### config.mk
export PLATFORM = ihp-sg13g2
export DESIGN_NAME = data_mem_responder
export DESIGN_NICKNAME = d
export VERILOG_FILES = /design/src/rtl/data_mem_responder.sv
export SDC_FILE = /design/constraint.sdc
export NUM_CORES = 1
export LEC_CHECK = 0
export BUFFER_PORTS_ARGS = -buffer_cell sg13g2_buf_2
export CAP_MARGIN = 5
export CORE_ASPECT_RATIO = 0.8
export CORE_MARGIN = 24
export CORE_UTILIZATION = 43
export CTS_CLUSTER_SIZE = 7
export DETAILED_ROUTE_END_ITERATION = 10
export HOLD_SLACK_MARGIN = 0.03
export PLACE_DENSITY = 0.75
export SYNTH_ARGS = -nofsm -noshare
export SYNTH_HDL_FRONTEND = slang
export SYNTH_SLANG_ARGS = --single-unit
### constraint.sdc
create_clock -name clk_i -period 2.75 [get_ports clk_i]
set_clock_uncertainty 0.2 [all_clocks]
set_input_delay 0.55 -clock clk_i [delete_from_list [all_inputs] [get_ports clk_i]]
set_output_delay 0.55 -clock clk_i [all_outputs]
set_load 0.02 [all_outputs]
### src/rtl/data_mem_responder.sv
// Data-RAM responder: turns LSU word requests into single-outstanding bus req/ack transactions, 3-cycle minimum occupancy.
// Stalls the pipeline from request acceptance until the DONE cycle; unanswered transactions abort with a bus error.
module data_mem_responder #(
    parameter int TIMEOUT_CYCLES = 255,
    parameter int CNT_W          = 16
) (
    input  logic        clk_i,
    input  logic        rst_i,
    input  logic [29:0] ram_addr_i,
    input  logic [31:0] ram_wdata_i,
    input  logic [3:0]  ram_wen_i,
    input  logic        ram_ren_i,
    output logic [31:0] ram_data_o,
    output logic        stall_o,
    output logic        bus_err_o,
    output logic        bus_req_o,
    output logic        bus_we_o,
    output logic [31:0] bus_addr_o,
    output logic [3:0]  bus_be_o,
    output logic [31:0] bus_wdata_o,
    input  logic        bus_ack_i,
    input  logic [31:0] bus_rdata_i
);

    localparam logic [1:0] S_IDLE = 2'd0;
    localparam logic [1:0] S_BUSY = 2'd1;
    localparam logic [1:0] S_DONE = 2'd2;

    localparam logic [CNT_W-1:0] CNT_LAST = CNT_W'(TIMEOUT_CYCLES - 1);

    logic [1:0]       state;
    logic [CNT_W-1:0] cnt;
    logic             req;

    assign req = (ram_wen_i != 4'b0000) || ram_ren_i;

    // Reset gates the IDLE term so stall drops immediately even with a request still on the inputs.
    assign stall_o = (state == S_BUSY) || ((state == S_IDLE) && req && !rst_i);

    always_ff @(posedge clk_i or posedge rst_i) begin
        if (rst_i) begin
            state       <= S_IDLE;
            cnt         <= '0;
            ram_data_o  <= 32'h0;
            bus_err_o   <= 1'b0;
            bus_req_o   <= 1'b0;
            bus_we_o    <= 1'b0;
            bus_addr_o  <= 32'h0;
            bus_be_o    <= 4'b0000;
            bus_wdata_o <= 32'h0;
        end else begin
            case (state)
                S_IDLE: begin
                    if (req) begin
                        bus_req_o   <= 1'b1;
                        bus_addr_o  <= {ram_addr_i, 2'b00};
                        bus_wdata_o <= ram_wdata_i;
                        cnt         <= '0;
                        state       <= S_BUSY;
                        // A write takes precedence over a simultaneous read.
                        if (ram_wen_i != 4'b0000) begin
                            bus_we_o <= 1'b1;
                            bus_be_o <= ram_wen_i;
                        end else begin
                            bus_we_o <= 1'b0;
                            bus_be_o <= 4'b1111;
                        end
                    end
                end
                S_BUSY: begin
                    if (bus_ack_i) begin
                        bus_req_o <= 1'b0;
                        if (!bus_we_o) begin
                            ram_data_o <= bus_rdata_i;
                        end
                        state <= S_DONE;
                    end else if (cnt == CNT_LAST) begin
                        bus_req_o <= 1'b0;
                        bus_err_o <= 1'b1;
                        if (!bus_we_o) begin
                            ram_data_o <= 32'h0;
                        end
                        state <= S_DONE;
                    end else begin
                        cnt <= cnt + CNT_W'(1);
                    end
                end
                S_DONE: begin
                    bus_err_o <= 1'b0;
                    state     <= S_IDLE;
                end
                default: begin
                    state <= S_IDLE;
                end
            endcase
        end
    end

endmodule

### Yosys cells after proc, flatten, opt, wreduce, memory -nomap -nowiden

Cells that the tools add are included.

* flip-flop bits (word level): 119
* output and inout port bits: 104

* $add $sub $neg: 1
* equality and inequality tests: 10
* multiplexer cells: 21
* reduce and logical (&&, ||, !) cells: 16

Operators by type and width (count)
* 2-to-1 mux 32 bit: 4
* 2-to-1 mux 16 bit: 3
* case mux 16 bit (2 select lines): 1
* adder 16 x 1 -> 16 bit, second input constant: 1
* equality test 16 x 8 -> 1 bit, second input constant: 1
* != test 2 bit, second input constant: 5
* AND reduction 4 bit: 2
* 2-to-1 mux 1 bit: 6
* 2-to-1 mux 2 bit: 3
* AND reduction 3 bit: 2
* nonzero test 2 bit: 3
* 2-to-1 mux 4 bit: 1
* case mux 1 bit (2 select lines): 2
* case mux 2 bit (2 select lines): 1
* AND reduction 2 bit: 2
* nonzero test 4 bit: 1
* != test 3 x 2 -> 1 bit, second input constant: 1
* equality test 2 x 1 -> 1 bit, second input constant: 1
* equality test 2 bit, second input constant: 1
* logical AND 1 bit: 2
* zero test 2 bit: 1
* logical OR 1 bit: 2
* != test 2 x 1 -> 1 bit, second input constant: 1
* zero test 1 bit: 1

### Longest topological paths before layout

Gate-level depths: netlist (run 1).

* depth after elaboration: 5
* mapped depth: 8
* mapped depth without buffers: 5

### Worst setup path after synthesis (run 1)

No wires, ideal clock.

* kind: input -> output
* from: input port ram_wen_i[2]
* to: output port stall_o
* data arrival time: 1376 ps
* setup slack: 624 ps
* stages: 7
* path through: nor4_1 inv_1 o21ai_1 buf_2 buf_2 buf_2 o21ai_1

* longest elaborated chain between the ends: 5

Ends and longest elaborated chain
* from (decl): RTL line 11 `input logic [3:0] ram_wen_i,`
* nonzero test 4 bit: RTL line 35 `assign req = (ram_wen_i != 4'b0000) || ram_ren_i;`
* logical OR 1 bit: RTL line 35
* logical AND 1 bit (2 in series): RTL line 38 `assign stall_o = (state == S_BUSY) || ((state == S_IDLE) && req && !rst_i);`
* logical OR 1 bit: RTL line 38
* to (decl): RTL line 14 `output logic stall_o,`

Every way passes these cells.

### Worst setup path after layout (run 1)

Ends and elaborated chain as after synthesis.

==> flow_metrics.tcl, run 1 <==
set metrics [dict create \
    status "finished, violations left" \
    violations "max-fanout violations" \
    grtUsagemetal4_pct 0 \
    drt_wl_total_um 22800 \
    crit_path_max_fanout 2 \
    die_h_um 178 \
    grt.total_usage_pct 8.05 \
    ff_latch_area_mm2 0.00583 \
    hold_viol 0 \
    fill_cells 997 \
    setup_violations 0 \
    hold_end "bus_be_o[3]" \
    via_per_inst 5.63 \
    synth.top_cell.area_share_pct 64.7 \
    multi_input_area_mm2 0.00267 \
    crit_cells 6 \
    critPathTopFamily "buffers and inverters" \
    fin_hold_ws_ns 0.0959 \
    clockPowerShare_pct 29.4 \
    syn_area_per_cell_um2 21.6 \
    h-tree-depth 5 \
    ir_worst_vdd_mv 6.24 \
    path_cells "buf_2 -> nor4_1 -> inv_1 -> o21ai_1 -> o21ai_1 -> buf_2" \
    grt_pass1_vias 4290 \
    antenna_cells 0 \
    firstDrtPassIters 4 \
    timing.critical_path.buf_inv 3 \
    cap_violations 0 \
    num_rows 33 \
    clkLatencyLatePin_ns 0.36 \
    cts_resized 0 \
    yosys-top-cells-area "dfrbpq_1 65%, mux2_1 13%, o21ai_1 5.0%" \
    worst_setup_path_end_kind "output port" \
    hpwl_um 17700 \
    drt_iter0_drc 179 \
    clockBufferDepth 3 \
    path_class "input pin to output port" \
    max_freq_mhz 526 \
    synth.yosys.warnings 1 \
    pwr-share-seq_pct 44.6 \
    gp_congestion 0.607 \
    ys_ff_latch 119 \
    vias 3980 \
    antenna_found_initial 0 \
    wl_per_cell_um 32.3 \
    hold_depth 2 \
    cp.required_ns 2.00 \
    hold_start "bus_be_o[3]" \
    tns_ns 0 \
    drive_gt1_share_pct 37.1 \
    final_nets 802 \
    reg2reg_slack_ns 0.87 \
    hold_path_class "flop to flop" \
    drc 0 \
    p_int_mw 6.09 \
    slew_headroom_pct 81.3 \
    grt_pass1_wl_um 33500 \
    grt.busiest_layer "Metal2" \
    layout_min_cycle_time_ns 1.90 \
    cp_slowest_stage_delay_ns 0.19 \
    regToRegStartpoint "cnt[13]" \
    leakage_nw 583 \
    worstSetupStartpointType "input pin" \
    ff2ff_path_depth 7 \
    p_sw_share_pct 25.9 \
    power.density_mw_per_mm2 656 \
    finalCritPeriodShare_pct 69.2 \
    critPathArrivalTime_ns 1.15 \
    numPortBuffers 203 \
    ys.flop_type "dfrbpq_1" \
    post-cts-setup-buffer-count 0 \
    dieArea_mm2 0.0373 \
    p_switching_mw 2.13 \
    postRouteAntennaNets 0 \
    grt_use_metal3_pct 13.0 \
    n_tap_cell 0 \
    placedCellCount 649 \
    ctsHoldBuffers 0 \
    core-area_mm2 0.0202 \
    fanout_violations 1 \
    combPwrFrac_pct 26.1 \
    synthToLayoutAreaGrowth_pct 39.1 \
    slew_violations 0 \
    final_cells 707 \
    worst_slew_pin_slew_ns 0.468 \
    metal2_usage_pct 20.1 \
    syn_area_mm2 0.00901 \
    fp.dieW_um 210 \
    cts_tree "built" \
    cts_root_buffer "buf_8" \
    io-pin-count 206 \
    cts_made_buffers 49 \
    worst_path_max_delay_cell "nor4_1" \
    rsz0062_at_grt "false" \
    synth.distinct_cells 32 \
    grt_start_max_net_pins 17 \
    r2r-end "ram_data_o[3]" \
    clk_pin_slew_ns 0.02 \
    initial_core_util_pct 44.7 \
    overflow 0 \
    yosys.area.top_type "dfrbpq_1" \
    seq_area_frac_synth_pct 64.7 \
    synth_cells 417 \
    clkSinkCount 119 \
]
[how the worst max path moves through the flow]
stage,start,to,slack [ns]
5_1_grt,cnt[4],ram_data_o[3],0.71
3_5_place_dp,ram_wen_i[2],cnt[15],0.52
2_1_floorplan,ram_wen_i[2],stall_o,0.62
3_3_place_gp,ram_wen_i[2],cnt[15],0.56
6_report,ram_wen_i[2],stall_o,0.85
4_1_cts,ram_wen_i[2],stall_o,0.84
[metrics by stage]
stage,power [mW],setup slack [ns],utilization (%),instance area (µm²)
final,8.22,0.847,62.1,12500
after global routing,8.56,0.709,62.1,12500
after CTS,8.28,0.843,62.1,12500
after detailed placement,5.83,0.520,54.4,11000
after global placement,5.76,0.556,54.4,11000
after floorplan,4.92,0.624,-,9020
[placed cells by master (no fill, tap or decap)]
cell type,n
a21o_1,4
a21oi_1,5
a21oi_2,2
a221oi_1,1
a22oi_1,5
and2_1,3
and3_1,1
and4_1,2
buf_1,44
buf_16,16
buf_2,206
buf_8,33
dfrbpq_1,119
inv_1,60
inv_2,1
mux2_1,65
nand2_1,40
nand2_2,1
nand2b_2,1
nand3_1,12
nand4_1,4
nor2_1,9
nor2b_1,5
nor2b_2,1
nor3_1,4
nor3_2,1
nor4_1,4
o21ai_1,50
or3_1,2
or4_1,1
tielo,2
xnor2_1,1
xor2_1,2
[power by group through the flow]
stage / registers, mW / logic (mW) / clock network, mW
floorplan: 4.04 / 0.884 / 0
global placement: 3.65 / 2.11 / 0
detailed placement: 3.68 / 2.15 / 0
CTS: 3.67 / 2.18 / 2.43
global route: 3.73 / 2.31 / 2.53
finish: 3.66 / 2.14 / 2.41
[kinds of logic after synthesis]
family,share of synthesized area [%]
flops,64.7
simple gates,8.84
buf+inv,5.66
compound gates,7.18
mux,13.1
xor+xnor,0.483
other cells,0.0805
[routing by layer]
metal | routed length [µm] | part of all wire (%)
Metal2 | 12700 | 56
Metal3 | 10000 | 44
Metal4 | 156 | 0.68
Metal5 | 0 | 0
[synth_stat cells (all sizes together) (3+ instances only)]
cell / count
inv: 52
nand3: 12
dfrbpq: 119
nor3: 5
a22oi: 5
nor4: 4
nand2: 41
o21ai: 50
buf: 19
nor2: 9
a21o: 4
nor2b: 6
nand4: 4
mux2: 65
a21oi: 7
and2: 3
[cell type report]
class                      instances  area share (%)
sequential                       119            46.5
multi-input combinational        226            21.3
timing repair buffer             250            17.5
clock buffer                      49            12.0
inverter                          52            2.27
clock inverter                     9           0.391
tie                                2           0.116
[flip-flops by register name, indices dropped and copies added, names as in the netlist]
| name | count |
|---|---|
| bus_be_o | 4 |
| bus_we_o | 1 |
| ram_data_o | 32 |
| state | 2 |
| bus_wdata_o | 32 |
| bus_addr_o | 30 |
| bus_err_o | 1 |
| cnt | 16 |
| bus_req_o | 1 |
[worst min-delay path, cell delays in order (launching register included)]
cell	delay [ns]
dfrbpq_1	0.17
inv_1	0.04
a22oi_1	0.05
Note: power is estimated with default switching activity, not from simulation.
==> inputs of run 2 (changes only) <==
==> constraint.sdc (replaced) <==
create_clock -name clk_i -period 1.7 [get_ports clk_i]
set_clock_uncertainty 0.2 [all_clocks]
set_input_delay 0.34 -clock clk_i [delete_from_list [all_inputs] [get_ports clk_i]]
set_output_delay 0.34 -clock clk_i [all_outputs]
set_load 0.02 [all_outputs]
==> flow_metrics.tcl, run 2 (same netlist as run 1, synthesis figures left out) <==
set metrics [dict create \
    status "finished, violations left" \
    violations "max-fanout violations" \
    worstSetupStartpointType "input pin" \
    grt_pass1_wl_um 37400 \
    hold_start "ram_data_o[15]" \
    route.metal3.wl_um 10700 \
    io-pin-count 206 \
    antenna_cells 0 \
    drive_gt1_share_pct 33.6 \
    path_class "input pin to output port" \
    hold_depth 2 \
    preCtsSetupSlack_ns -0.151 \
    regToRegStartpoint "cnt[13]" \
    ff2ff_path_depth 7 \
    gp_congestion 0.600 \
    finalCritPeriodShare_pct 94.9 \
    cts_tree "built" \
    dieArea_mm2 0.0373 \
    cts_root_buffer "buf_8" \
    worst_slew_pin_slew_ns 0.246 \
    slew_violations 0 \
    grt.total_usage_pct 8.94 \
    slew_headroom_pct 90.2 \
    die_h_um 178 \
    n_tap_cell 0 \
    wl_per_cell_um 31.1 \
    antenna_found_initial 0 \
    reg_top3 "bus_wdata_o x32, ram_data_o x32, bus_addr_o x30" \
    final_cell_mix "213 x buf_2, 119 x dfrbpq_1, 100 x dlygate4sd3_1" \
    numPortBuffers 203 \
    cp_slowest_stage_delay_ns 0.21 \
    initial_core_util_pct 44.7 \
    grt_start_max_net_pins 17 \
    worst_setup_path_end_kind "output port" \
    critPathArrivalTime_ns 1.07 \
    cts_made_buffers 49 \
    via_per_inst 5.55 \
    power.density_mw_per_mm2 947 \
    clk_pin_slew_ns 0.02 \
    clkLatencyLatePin_ns 0.36 \
    overflow 0 \
    reg2reg_slack_ns 0.11 \
    cp.required_ns 1.16 \
    drt_iter0_drc 246 \
    critPathTopFamily "buffers and inverters" \
    worst_path_max_delay_cell "nor4_1" \
    fanout_violations 1 \
    max_freq_mhz 620 \
    core-area_mm2 0.0202 \
    hold_path_class "flop to flop" \
    h-tree-depth 5 \
    setup_ws_ns 0.0866 \
    setup_violations 0 \
    firstDrtPassIters 4 \
    crit_path_max_fanout 2 \
    fp.dieW_um 210 \
    r2r-end "ram_data_o[24]" \
    hold_end "ram_data_o[15]" \
    num_rows 33 \
    layout_min_cycle_time_ns 1.61 \
    leakage_nw 518 \
    cap_violations 0 \
    wl_metal2_um 14400 \
    clkSinkCount 119 \
    vias 4571 \
    drc 0 \
    layout_commonest_cell "buf_2" \
    timing.critical_path.buf_inv 4 \
    finish.utilization_pct 71.4 \
    rsz0062_at_grt "false" \
    grt_pass1_vias 4807 \
    hold_viol 0 \
    fill_cells 825 \
    postRouteAntennaNets 0 \
    drt_wl_total_um 25700 \
    crit_cells 7 \
    power_mw 13.6 \
    final_nets 919 \
    wl_metal4_um 503 \
    path_cells "buf_2 -> nor4_1 -> inv_1 -> o21ai_1 -> buf_1 -> o21ai_1 -> buf_2" \
    hpwl_um 18200 \
    synthToLayoutAreaGrowth_pct 59.8 \
    ir_worst_vdd_mv 20.5 \
    clockBufferDepth 3 \
    fin_hold_ws_ns 0.0977 \
]
==> run 2: cell types whose count changed in the layout (fill, tap and decap cells not counted) <==
cell           change
dlygate4sd3_1    +100
buf_8              +4
buf_1              +2
inv_2              -1
buf_2              +7
inv_4              +1
buf_4              +4
==> run 2: worst max path at each step <==
stage	startpoint	end
after CTS	cnt[8]	ram_data_o[30]
after detailed placement	ram_wen_i[2]	bus_addr_o[29]
after global routing	state[0]	stall_o
after floorplan	ram_wen_i[2]	stall_o
after global placement	ram_wen_i[2]	bus_addr_o[25]
final	ram_wen_i[2]	stall_o
==> run 2: area by class of cell <==
| cell class | instances | area (µm²) | area share, % |
|---|---|---|---|
| sequential | 119 | 5830 | 40.5 |
| tie | 2 | 14.5 | 0.101 |
| clock buffer | 49 | 1500 | 10.4 |
| timing repair buffer | 367 | 4050 | 28.1 |
| inverter | 52 | 288 | 2.00 |
| clock inverter | 9 | 49.0 | 0.340 |
| multi-input combinational | 226 | 2670 | 18.5 |
==> run 2: routing by layer <==
layer	GRT usage, %	vias up	part of all wire (%)
Metal4	0.0835	3	2.0
Metal3	13.6	98	42
Metal2	23.3	2161	56
Metal1	-	2309	-
Metal5	0	-	0.20
==> run 2: worst register-to-register path, stage delays in order, from the launching register on <==
cell	delay, ns
dfrbpq_1	0.20
nor4_1	0.20
and4_1	0.27
a21oi_2	0.09
nor3_2	0.12
buf_8	0.11
buf_1	0.15
o21ai_1	0.11
==> run 2: metrics by stage <==
| stage | TNS, ns | cells | area (µm²) |
|---|---|---|---|
| floorplan | 0 | 418 | 9040 |
| global placement | -2.86 | 660 | 11100 |
| detailed placement | -5.61 | 660 | 11100 |
| CTS | 0 | 819 | 14300 |
| global route | 0 | 824 | 14400 |
| finish | 0 | 824 | 14400 |
==> run 2: report_power, final <==
part / switching, mW / internal, mW
Sequential: 0.464 / 5.49
Combinational: 1.97 / 1.83
Clock: 1.09 / 2.80
==> run 2: what timing repair did <==
action | in CTS | in global routing
pin swaps | 1 | 2
endpoints found under the hold margin | 100 | 0
endpoints found under the setup margin | 1 | 8
resized for setup | 0 | 1
hold buffers | 100 | 0
setup buffers | 1 | 5
==> inputs of run 3 (changes only) <==
--- a/config.mk
+++ b/config.mk
@@ -13,7 +13,7 @@
 export CTS_CLUSTER_SIZE = 7
 export DETAILED_ROUTE_END_ITERATION = 10
 export HOLD_SLACK_MARGIN = 0.03
-export PLACE_DENSITY = 0.75
+export PLACE_DENSITY = 0.72
 export SYNTH_ARGS = -nofsm -noshare
 export SYNTH_HDL_FRONTEND = slang
 export SYNTH_SLANG_ARGS = --single-unit
==> constraint.sdc (replaced) <==
create_clock -name clk_i -period 1.5 [get_ports clk_i]
set_clock_uncertainty 0.2 [all_clocks]
set_input_delay 0.3 -clock clk_i [delete_from_list [all_inputs] [get_ports clk_i]]
set_output_delay 0.3 -clock clk_i [all_outputs]
set_load 0.02 [all_outputs]
==> flow_metrics.tcl, run 3 (same netlist as run 1, synthesis figures left out) <==
set metrics [dict create \
    drive_gt1_share_pct 35.3 \
    slew_violations 0 \
    rsz0062_at_grt "true" \
    hold_viol 0 \
    clockBufferDepth 3 \
    synthToLayoutAreaGrowth_pct 64.9 \
    path_class "flop to output port" \
    die_h_um 178 \
    antenna_found_initial 0 \
    firstDrtPassIters 4 \
    hold_end "ram_data_o[21]" \
    grt.total_usage_pct 9.48 \
    status "finished, violations left" \
    cp-startpoint "state[0]" \
    cts_tree "built" \
    slew_headroom_pct 89.3 \
    layout_commonest_cell "buf_2" \
    clkLatencyLatePin_ns 0.36 \
    cp.required_ns 1.00 \
    violations "max-fanout violations" \
    crit_path_max_fanout 4 \
    final_cell_mix "221 x buf_2, 117 x dfrbpq_1, 100 x dlygate4sd3_1" \
    drt_wl_total_um 27100 \
    drt_iter0_drc 210 \
    via_per_inst 5.55 \
    grt_pass1_vias 4979 \
    leakage_nw 494 \
    hold_depth 2 \
    wl_per_cell_um 31.6 \
    top_layer "Metal4" \
    numPortBuffers 203 \
    reg2reg_slack_ns 0.07 \
    num_rows 33 \
    antenna_cells 0 \
    regToRegStartpoint "cnt[10]" \
    dieArea_mm2 0.0373 \
    critPathTopFamily "buffers and inverters" \
    overflow 0 \
    grt_pass1_wl_um 39300 \
    tns_ns 0 \
    finish.utilization_pct 73.7 \
    ir_worst_vdd_mv 21.0 \
    power.density_mw_per_mm2 1070 \
    route.metal3.wl_um 10700 \
    core-area_mm2 0.0202 \
    wl_metal2_um 15600 \
    worstSetupStartpointType "flop" \
    fp.dieW_um 210 \
    cts_made_buffers 49 \
    initial_core_util_pct 44.7 \
    hold_path_class "flop to flop" \
    fin_hold_ws_ns 0.0942 \
    gp_congestion 0.607 \
    drc 0 \
    postRouteAntennaNets 0 \
    critPathArrivalTime_ns 0.94 \
    worst_setup_path_end_kind "output port" \
    cp_slowest_stage_delay_ns 0.19 \
    crit_top_cell "buf_2" \
    grt_start_max_net_pins 17 \
    preCtsSetupSlack_ns -0.0828 \
    path_cells "buf_2 -> nand2b_2 -> buf_2 -> o21ai_1 -> buf_2" \
    max_freq_mhz 693 \
    fanout_violations 1 \
    power_mw 15.9 \
    cts_root_buffer "buf_8" \
    ff2ff_path_depth 7 \
    vias 4765 \
    layout_min_cycle_time_ns 1.44 \
    hold_start "ram_data_o[21]" \
    worst_path_max_delay_cell "dfrbpq_2" \
    n_tap_cell 0 \
    worst_slew_pin_slew_ns 0.268 \
    setup_violations 0 \
    hpwl_um 17800 \
    final_nets 953 \
    cap_violations 0 \
    clk_pin_slew_ns 0.02 \
    clkSinkCount 119 \
    timing.critical_path.buf_inv 3 \
    r2r-end "ram_data_o[14]" \
    setup_ws_ns 0.0565 \
    wl_metal4_um 706 \
    reg_top3 "bus_wdata_o x32, ram_data_o x32, bus_addr_o x30" \
    io-pin-count 206 \
    finalCritPeriodShare_pct 96.2 \
    h-tree-depth 5 \
]
[run 3: area by class of cell]
| cell class | count | area [µm²] |
|---|---|---|
| clock inverter | 9 | 49.0 |
| tie | 2 | 14.5 |
| multi-input combinational | 226 | 2720 |
| fill | 807 | 5320 |
| sequential | 119 | 5830 |
| clock buffer | 49 | 1500 |
| inverter | 52 | 288 |
| timing repair buffer | 401 | 4460 |
[run 3: worst max-delay path by stage]
stage | end | cells past startpoint
after floorplan | stall_o | 7
after global placement | cnt[9] | 8
after detailed placement | cnt[7] | 7
after CTS | stall_o | 5
after global routing | bus_be_o[2] | 12
final | stall_o | 5
[run 3: worst register-to-register path, stage by stage, from the launching register on]
cell and delay [ns]:
dfrbpq_1 0.21, nor4_2 0.17, nor2b_2 0.19, a21oi_2 0.10
nor3_2 0.10, buf_8 0.11, buf_2 0.11, o21ai_1 0.10
[run 3: where the power goes]
part	switching, mW	internal (mW)
registers	0.505	6.22
clock network	1.26	3.17
logic	2.40	2.32
[run 3: through the flow]
stage          std cells  cell area, µm²
2_1_floorplan        418            9070
3_3_place_gp         679           11500
3_5_place_dp         680           11500
4_1_cts              844           14700
5_1_grt              858           14900
6_report             858           14900
[run 3: what timing repair did]
action / in CTS / in global routing
setup buffers: 6 / 15
gates resized for setup: 3 / 11
endpoints found under the hold margin: 101 / 0
endpoints found under the setup margin: 1 / 48
hold buffers: 100 / 0
pin swaps: 2 / 2
[run 3: layer usage]
metal,up-vias,global-route usage (%)
Metal5,-,0
Metal4,0,0.167
Metal3,106,13.7
Metal2,2281,25.5
Metal1,2378,-
